--- src/rtl/charlieplex_scan.sv ---
// charlieplex_scan: double-buffered PWM charlieplex LED scanner (optional blanking: CHARLIEPLEX_GHOST_BLANK_EN)
module charlieplex_scan #(
  parameter int N = 7,
  parameter int BITS = 4,
  parameter int PRESCALE = 256,
  localparam int L = N * (N - 1),
  localparam int AW = $clog2(L)
) (
  input  logic            clk,
  input  logic            rst_n,
  input  logic            wr_en,
  input  logic [AW-1:0]   wr_addr,
  input  logic [BITS-1:0] wr_data,
  input  logic            swap,
  output logic            swap_pending,
  output logic            frame_start,
  output logic [N-1:0]    oe,
  output logic [N-1:0]    o
);
  localparam int S = 1 << BITS;
  localparam int QW = PRESCALE > 1 ? $clog2(PRESCALE) : 1;
  localparam int RW = $clog2(N);
  localparam int PW = BITS + 1;
`ifdef CHARLIEPLEX_GHOST_BLANK_EN
  localparam int PLAST = S;
`else
  localparam int PLAST = S - 1;
`endif
  logic [BITS-1:0] fb [2][L];
  logic            fsel;
  logic [QW-1:0]   q;
  logic [PW-1:0]   ps;
  logic [AW-1:0]   k;
  logic [RW-1:0]   r, c, lo;
  logic            q_end, p_end, k_end, c_end, boundary, lit;
  logic [BITS-1:0] level;
  logic [N-1:0]    hmask, lmask;
  always_comb begin
    q_end = q == QW'(PRESCALE - 1);
    p_end = ps == PW'(PLAST);
    k_end = k == AW'(L - 1);
    c_end = c == RW'(N - 2);
    boundary = q_end && p_end && k_end;
    level = fb[fsel][k];
`ifdef CHARLIEPLEX_GHOST_BLANK_EN
    // step 0 of each slot is the blanking step; PWM steps are shifted by one
    lit = ps != '0 && ps <= {1'b0, level};
`else
    lit = ps < {1'b0, level};
`endif
    lo = c < r ? c : c + RW'(1);
    hmask = N'(1) << r;
    lmask = N'(1) << lo;
  end
  always_ff @(posedge clk or negedge rst_n) begin
    if (!rst_n) begin
      oe <= '0;
      o <= '0;
      frame_start <= 1'b0;
      swap_pending <= 1'b0;
      fsel <= 1'b0;
      q <= '0;
      ps <= '0;
      k <= '0;
      r <= '0;
      c <= '0;
      for (int i = 0; i < L; i++) begin
        fb[0][i] <= '0;
        fb[1][i] <= '0;
      end
    end else begin
      oe <= lit ? (hmask | lmask) : '0;
      o <= lit ? hmask : '0;
      frame_start <= q == '0 && ps == '0 && k == '0;
      q <= q_end ? '0 : q + 1'b1;
      if (q_end) ps <= p_end ? '0 : ps + 1'b1;
      // row/column tracked alongside k so no divider is needed for pin mapping
      if (q_end && p_end) begin
        k <= k_end ? '0 : k + 1'b1;
        c <= c_end ? '0 : c + 1'b1;
        r <= k_end ? '0 : (c_end ? r + 1'b1 : r);
      end
      if (wr_en && {1'b0, wr_addr} < (AW + 1)'(L)) fb[!fsel][wr_addr] <= wr_data;
      if (boundary) begin
        if (swap_pending || swap) fsel <= !fsel;
        swap_pending <= 1'b0;
      end else if (swap) swap_pending <= 1'b1;
    end
  end
endmodule

--- config.mk ---
export PLATFORM = ihp-sg13g2
export DESIGN_NAME = charlieplex_scan
export DESIGN_NICKNAME = d
export VERILOG_FILES = /design/src/rtl/charlieplex_scan.sv
export SDC_FILE = /design/constraint.sdc
export NUM_CORES = 1
export LEC_CHECK = 0
export BUFFER_PORTS_ARGS = -buffer_cell sg13g2_buf_4
export CAP_MARGIN = 25
export CELL_PAD_IN_SITES_DETAIL_PLACEMENT = 0
export CELL_PAD_IN_SITES_GLOBAL_PLACEMENT = 1
export CORE_UTILIZATION = 25
export CTS_CLUSTER_SIZE = 6
export DETAILED_ROUTE_END_ITERATION = 10
export PLACE_DENSITY_LB_ADDON = 0.1
export SYNTH_ARGS = -nofsm -noshare
export SYNTH_HDL_FRONTEND = slang
export SYNTH_SLANG_ARGS = --single-unit
export TNS_END_PERCENT = 10
--- constraint.sdc ---
create_clock -name clk -period 4.75 [get_ports clk]
set_input_delay 0.95 -clock clk [delete_from_list [all_inputs] [get_ports clk]]
set_output_delay 0.95 -clock clk [all_outputs]
set_load 0.05 [all_outputs]
==> metrics, run 1 <==
total gr overflow 0; Clock power frac 0.429; min cycle time layout about 3.3 ns; Fmax 307.3 MHz; Net Sw Power 0.001294 W; Starting Density 0.2532; CP Launch Type flop; HPWL Detailed between 50,000 and 60,000 um; CTS resizes 0; Max FO, Critical Path 8; ANT nets after route 0; drt drc 0; RSZ-0062 raised after global routing false; max-fanout violation count 1; mux contribution to synthesized area 0.2973; die area 0.1586 mm2; max-cap viol count 0; ratio of cells with drive above 1 in the final layout 0.08645; Worst Skew 0.01034 ns; Top Usage Layer GRT Metal2; critical path type flop to flop; VDD IR max slightly below 4 mV; Final Cycle Share 0.6851; slew of the pin with the lowest slew margin approximately 0.66 ns; PD cells around 230 mW/mm2; Distinct cells, synth 32; setup_tns 0 ns; internal power 0.007096 W; Synth Cell Area 0.03300 mm2; Slew Limit Fails 0; Final setup viols 0; GR Util Metal4 0; Logic pwr share 0.026; largest family of logic cells by synthesized area multiplexers; CTS clk-pin slew, worst paths approximately 0.020 ns; number of global-route vias before repair 12,348; synth warn 1; router iterations before antenna repair 4; die height 398.3 um; share of the yosys chip area belonging to registers 0.5612; Initial DRC Count approximately 400; Routed wire per std cell ~50 um; Post-CTS Setup Bufs 0; Hold Path Class flop to flop; sw frac 0.1542; final net count about 1,500; n_taps 0; clk buf depth 3; crit path DAT ~3.5 ns; ys flop type dfrbpq_1; # rows between 90 and 100; gr usage total 0.06167; Simple-Gate Fraction of Synth Area 0.06610; CP Capture Type flop; Root Buffer buf_16; Hold Fails Final Rpt 0; sequential share of power 0.546; core area 0.1303 mm2; largest net degree at the start of global routing 17; worst skew pair latency approximately 0.33 ns; CTS tree built; first-pass GRT wire length 106,700 um; gp weighted congestion approximately 0.45; number of buffers created by CTS 80; number of synthesized register bits 378; Post-Layout Cell Count ~1,400; GR Util Metal2 0.1381; routing usage on Metal3 0.1104; final wirelength around 74,000 um; synthesized instance count between 1,000 and 1,500; post-synthesis compound-gate area fraction 0.01862; synth-to-layout area growth 11.43%; status finished with violations; P_leak between 6000 and 7000 nW; IO buf count 29; xor/xnor share of the synthesized area 0.008798; hold slack final approximately 0.29 ns; Data required, critical path 4.96 ns; Post-Syn Area per Cell roughly 25 um2; Die Wd 398.3 um; H-tree depth 4; antenna violations before repair 0; Hold-fix buffers, CTS 0; Vias/cell roughly 7.3; CTS sink count 378; # fillers 8,357; Slew HR 0.7352; n_diodes 0; failing checks fanout limit; via count 10,601; placed cells 1,365; syn nets ~1,300; Ports 30
placed cells by master, fill, tap and decap left out, drive strengths merged, types with 13 or more instances in the layout:
cell type,synthesis,final
xnor2,16,16
buf,137,272
inv,13,13
dfrbpq,378,378
mux4,87,87
o21ai,14,14
nor2b,17,17
and2,14,14
nor2,81,81
nand2b,15,15
a21oi,14,14
nand3,14,14
nand2,74,74
mux2,358,358
a22oi,19,19
area by class of cell:
class / instances / area [um2] / share of cell area
Timing Repair Buffer: 191 / 1604 / 0.04362
Inverter: 13 / 74.39 / 0.002023
Multi-Input combinational cell: 783 / 12900 / 0.3508
Clock buffer: 81 / 3674 / 0.09993
Sequential cell: 378 / 18520 / 0.5037
synth_stat cells (12+ instances only):
library cell / count / share of area
dfrbpq_1: 378 / 0.56
mux2_1: 358 / 0.20
buf_1: 90 / 0.020
mux4_1: 87 / 0.10
nor2_1: 75 / 0.016
nand2_1: 74 / 0.016
buf_8: 25 / 0.018
a22oi_1: 19 / 0.0062
nor2b_1: 16 / 0.0044
xnor2_1: 16 / 0.0070
nand2b_1: 15 / 0.0041
a21oi_1: 14 / 0.0038
nand3_1: 14 / 0.0038
o21ai_1: 14 / 0.0038
and2_1: 13 / 0.0036
buf_4: 12 / 0.0053
cell families (layout without fill, tap and decap cells):
logic type,Yosys count,after routing
compound gates,58,58
xor+xnor,20,20
buf+inv,150,285
flops,378,378
mux,445,445
simple gates,260,260
power by group through the flow:
stage	clock network, W	registers [W]	logic (W)
after floorplan	0	0.00459	0.000121
after global placement	0	0.00462	0.000221
after detailed placement	0	0.00461	0.000221
after CTS	0.00364	0.00458	0.000221
after global routing	0.00377	0.00459	0.000241
final	0.00360	0.00458	0.000216
through the flow:
step                      total power (W)  setup WS (ns)  instance area (um2)    util
after CTS                        0.008443          1.424                36770  0.2822
after detailed placement         0.004835          1.426                33090  0.2540
after global placement           0.004839          1.481                33090  0.2540
after floorplan                  0.004713          2.594                33000       -
final                            0.008396          1.496                36770  0.2822
after global routing             0.008601          1.145                36770  0.2822
routing by layer:
metal	up-vias	wire length, um	share of wire
Metal3	73	36840	0.50
Metal2	5135	36700	0.49
Metal1	5391	-	-
Metal4	2	608	0.0082
Metal5	-	24	0.00032
sequential cells by signal (all words and copies together) (netlist names):
name / count
c: 3
r: 3
fb: 336
k: 6
ps: 5
swap_pending: 1
q: 8
frame_start: 1
oe: 7
o: 7
fsel: 1
critical path, cell delays in order (launching register included):
cell and delay [ns]:
dfrbpq_1 0.25, buf_1 0.23, buf_1 0.29, buf_1 0.33, mux4_1 0.32, a22oi_1 0.11, nor2_1 0.06, o21ai_1 0.22
a221oi_1 0.22, nor4_1 0.20, nor4_1 0.10, a221oi_1 0.46, buf_1 0.26, nor3_1 0.08
path summary, 6_finish.rpt:
kind | endpoint | from | depth (start not counted) | slack (ns)
max | oe[6] | fsel | 13 | 1.50
max in group asynchronous | fb[225] | rst_n | 6 | 2.65
max reg2reg | oe[6] | fsel | 13 | 1.50
min reg2reg | q[7] | q[7] | 1 | 0.29
min | q[7] | q[7] | 1 | 0.29
min in group asynchronous | fb[323] | rst_n | 2 | 1.01
(Power assumes the default switching activity.)
==> run 2: changes to the inputs <==
clock period = 3.1 ns   (was 4.75 ns; I/O delays follow)
==> metrics, run 2 (synthesis results as in run 1) <==
status finished with violations; failing checks fanout limit; PD cells about 350 mW/mm2; Most flops, register fb; Hold-fix buffers, CTS 0; final worst setup slack between 0.3 and 0.4 ns; post-route cell area around 0.037 mm2; gr usage total 0.06137; Data required, critical path 3.30 ns; core area roughly 0.13 mm2; Hold Fails Final Rpt 0; internal power around 0.011 W; # rows 95; CP Capture Type flop; worst skew pair latency ~0.34 ns; via count about 11,000; Util after Layout 0.2843; Fmax around 360 MHz; CTS resizes 0; most common cell after layout, fill and taps aside dfrbpq_1; Max FO, Critical Path 8; final wirelength roughly 74,000 um; n_taps 0; Final Cycle Share 0.9020; Vias/cell 7.258; sw frac 0.1531; IO buf count 29; clk buf depth 3; die area around 0.16 mm2; router iterations before antenna repair 4; RSZ-0062 raised after global routing false; Net Sw Power slightly below 0.002 W; ANT nets after route 0; gp weighted congestion approximately 0.45; crit path DAT 3.00 ns; Logic pwr share 0.026; CTS clk-pin slew, worst paths 0.03 ns; wire length on Metal3 36,680 um; highest-count cells in the layout ignoring fill and taps dfrbpq_1 (378), mux2_1 (358), buf_1 (164); first-pass GRT wire length 105,400 um; Cell Area, Placed ~0.033 mm2; CP Launch Type flop; slew of the pin with the lowest slew margin between 0.6 and 0.7 ns; # fillers approximately 8,300; Hold Path Class flop to flop; pre-CTS setup slack 0.2600 ns; Final setup viols 0; sequential share of power 0.546; number of global-route vias before repair about 12,000; n_diodes 0; number of buffers created by CTS 80; Slew HR 0.7236; VDD IR max approximately 5.0 mV; max-fanout violation count 1; multi-input logic area approximately 0.013 mm2; HPWL Detailed around 56,000 um; ratio of cells with drive above 1 in the final layout 0.09973; number of flip-flops in the largest register between 300 and 400; Post-CTS Setup Bufs 0; Ports 30; Metal4 WL ~350 um; total gr overflow 0; Clock power frac 0.428; Initial DRC Count 500; die height ~400 um; final net count approximately 1,500; Slew Limit Fails 0; largest net degree at the start of global routing 17; Starting Density 0.2532; max-cap viol count 0; synth-to-layout area growth 12.28%; min cycle time layout approximately 2.8 ns; FF/Latch Area between 0.015 and 0.02 mm2; CTS tree built; H-tree depth 4; largest registers fb (336), q (8); Die Wd about 400 um; P_leak roughly 6100 nW; drt drc 0; Root Buffer buf_16; critical path type flop to flop; total power between 0.01 and 0.015 W; Worst Skew 0.01651 ns; setup_tns 0 ns; CTS sink count 378; antenna violations before repair 0; WL Metal2 between 30,000 and 40,000 um; Routed wire per std cell about 50 um
==> run 2: cell types whose count changed in the layout (fill, tap and decap cells not counted), sizes merged <==
cell and delta:
buf +28
==> run 2: power by group through the flow <==
stage | clock network (W) | logic (W) | registers, W
finish | 0.00549 | 0.000335 | 0.00702
CTS | 0.00557 | 0.000343 | 0.00702
global placement | 0 | 0.000341 | 0.00708
global route | 0.00578 | 0.000373 | 0.00704
floorplan | 0 | 0.000186 | 0.00704
detailed placement | 0 | 0.000342 | 0.00707
==> run 2: metal layers <==
| layer | up-vias | global-route usage | part of all wire |
|---|---|---|---|
| Metal5 | - | 0 | 0 |
| Metal1 | 5448 | - | - |
| Metal4 | 0 | 0.0001319 | 0.0047 |
| Metal2 | 5211 | 0.1374 | 0.50 |
| Metal3 | 39 | 0.1099 | 0.50 |
==> run 2: final timing paths <==
check / cells past startpoint / slack, ns / start / to
worst min-delay path: 1 / 0.29 / q[7] / q[7]
worst min register to register: 1 / 0.29 / q[7] / q[7]
max in group asynchronous: 5 / 1.67 / rst_n / fb[60]
worst max-delay path: 12 / 0.30 / fsel / o[6]
min in group asynchronous: 2 / 0.67 / rst_n / fb[5]
worst max register to register: 12 / 0.30 / fsel / o[6]
==> run 2: per-stage QoR <==
step | std cells | hold slack, ns
after detailed placement | 1393 | 0.2908
final | 1474 | 0.2928
after global routing | 1474 | 0.3072
after CTS | 1474 | 0.2926
after global placement | 1393 | 0.2888
after floorplan | 1311 | 0.2514
==> run 2: layout make-up <==
class,count,share of cell area
Multi-Input combinational cell,783,0.3481
Sequential cell,378,0.4998
Clock buffer,81,0.09917
Inverter,13,0.002008
Timing Repair Buffer,219,0.05093
==> run 2: worst max-delay path: stages, from the launching register on <==
cell	delay [ns]
dfrbpq_1	0.38
buf_2	0.31
buf_1	0.26
mux4_1	0.28
mux2_1	0.13
a221oi_1	0.21
a221oi_1	0.22
nor4_1	0.17
nor4_1	0.09
a221oi_1	0.17
buf_1	0.19
buf_1	0.19
nor3_1	0.07
==> run 3: changes to the inputs <==
PLACE_DENSITY = 0.46   (was default)
PLACE_DENSITY_LB_ADDON = default   (was 0.1)
==> metrics, run 3 (synthesis results as in run 1) <==
largest registers fb (336), q (8); pre-CTS setup slack 0.3792 ns; status finished with violations; Hold Path Class flop to flop; Fmax 378.6 MHz; drt drc 0; number of buffers created by CTS 80; router iterations before antenna repair 4; largest net degree at the start of global routing 17; post-route cell area ~0.037 mm2; Final setup viols 0; die area 0.1586 mm2; highest-count cells in the layout ignoring fill and taps dfrbpq_1 (378), mux2_1 (358), buf_1 (159); n_diodes 0; slew of the pin with the lowest slew margin 0.7325 ns; final net count between 1,000 and 1,500; synth-to-layout area growth 12.20%; Post-CTS Setup Bufs 0; first-pass GRT wire length 103,400 um; Routed wire per std cell around 49 um; Vias/cell 7.266; CTS tree built; P_leak 6096 nW; number of flip-flops in the largest register between 300 and 400; Crit path largest cell delay between 0.3 and 0.4 ns; Data required, critical path about 3.3 ns; number of global-route vias before repair 12,293; setup_tns 0 ns; n_taps 0; worst skew pair latency approximately 0.33 ns; Root Buffer buf_16; Worst path slowest cell dfrbpq_1; crit path DAT around 2.9 ns; Worst Skew 0.005946 ns; gr usage total 0.05933; placed cells approximately 1,400; Post-Layout Cell Count about 1,500; Cell Area, Placed between 0.03 and 0.04 mm2; CTS clk-pin slew, worst paths 0.02 ns; Ports 30; critical path type flop to flop; total gr overflow 0; clk buf depth 3; Most flops, register fb; Initial DRC Count 443; CTS sink count approximately 380; CP Launch Type flop; IO buf count 29; core area 0.1303 mm2; die height between 300 and 400 um; CP Capture Type flop; Hold Fails Final Rpt 0; final worst setup slack ~0.46 ns; antenna violations before repair 0; final wirelength 71,440 um; ANT nets after route 0; Slew HR 0.7079; CTS resizes 0; Final Cycle Share 0.8520; # rows 95; HPWL Detailed around 54,000 um; min cycle time layout ~2.6 ns; Hold-fix buffers, CTS 0; failing checks fanout limit; total power approximately 0.013 W; most common cell after layout, fill and taps aside dfrbpq_1; max-fanout violation count 1; via count ~11,000; crit-path cells buf_2 > buf_1 > buf_2 > mux4_1 > mux2_1 > a21oi_1 > a221oi_1 > nor4_1 > nor4_1 > a221oi_1 > buf_4 > nor3_1; gp weighted congestion approximately 0.46; Starting Density 0.2532; ratio of cells with drive above 1 in the final layout 0.1007; RSZ-0062 raised after global routing false; VDD IR max around 3.4 mV; # fillers 8,309; Slew Limit Fails 0; max-cap viol count 0; PD cells between 300 and 400 mW/mm2; H-tree depth 4; Max FO, Critical Path 8; Die Wd between 300 and 400 um
[run 3: worst max-delay path, delay by kind of cell (launching register included)]
family | cells | cell delay (ns)
buffers and inverters | 4 | 0.81
AO/OA/AOI/OAI | 3 | 0.63
flip-flops | 1 | 0.37
multiplexers | 2 | 0.37
AND/OR/NAND/NOR | 3 | 0.34
[run 3: final cells by class]
cell class / instances / area, um2 / share of cell area
timing repair buffer: 215 / 1860 / 0.05023
sequential: 378 / 18520 / 0.5002
multi-input combinational: 783 / 12900 / 0.3483
clock buffer: 81 / 3674 / 0.09924
inverter: 13 / 74.39 / 0.002009
[run 3: per-stage QoR]
stage | hold slack, ns | utilization
floorplan | 0.2514 | -
global placement | 0.2864 | 0.2559
detailed placement | 0.2844 | 0.2559
CTS | 0.2907 | 0.2841
global route | 0.3203 | 0.2841
finish | 0.2885 | 0.2841
[run 3: layer usage]
| metal | wire, um | track usage | part of all wire |
|---|---|---|---|
| Metal5 | 0 | 0 | 0 |
| Metal4 | 546 | 0.0009497 | 0.0076 |
| Metal3 | 36440 | 0.1091 | 0.51 |
| Metal2 | 34450 | 0.1284 | 0.48 |
[run 3: path summary, 6_finish.rpt]
kind                       slack (ns)   from  depth (start not counted)       to
max in group asynchronous        1.62  rst_n                          5  fb[218]
hold / removal                   0.29   q[7]                          1     q[7]
setup reg to reg                 0.46   k[0]                         12    oe[6]
hold reg to reg                  0.29   q[7]                          1     q[7]
min in group asynchronous        0.65  rst_n                          2  fb[116]
setup / recovery                 0.46   k[0]                         12    oe[6]
[run 3: power by group]
group	internal, W	switching [W]
registers	0.00693	0.0000876
clock network	0.00379	0.00170
logic	0.000154	0.000179
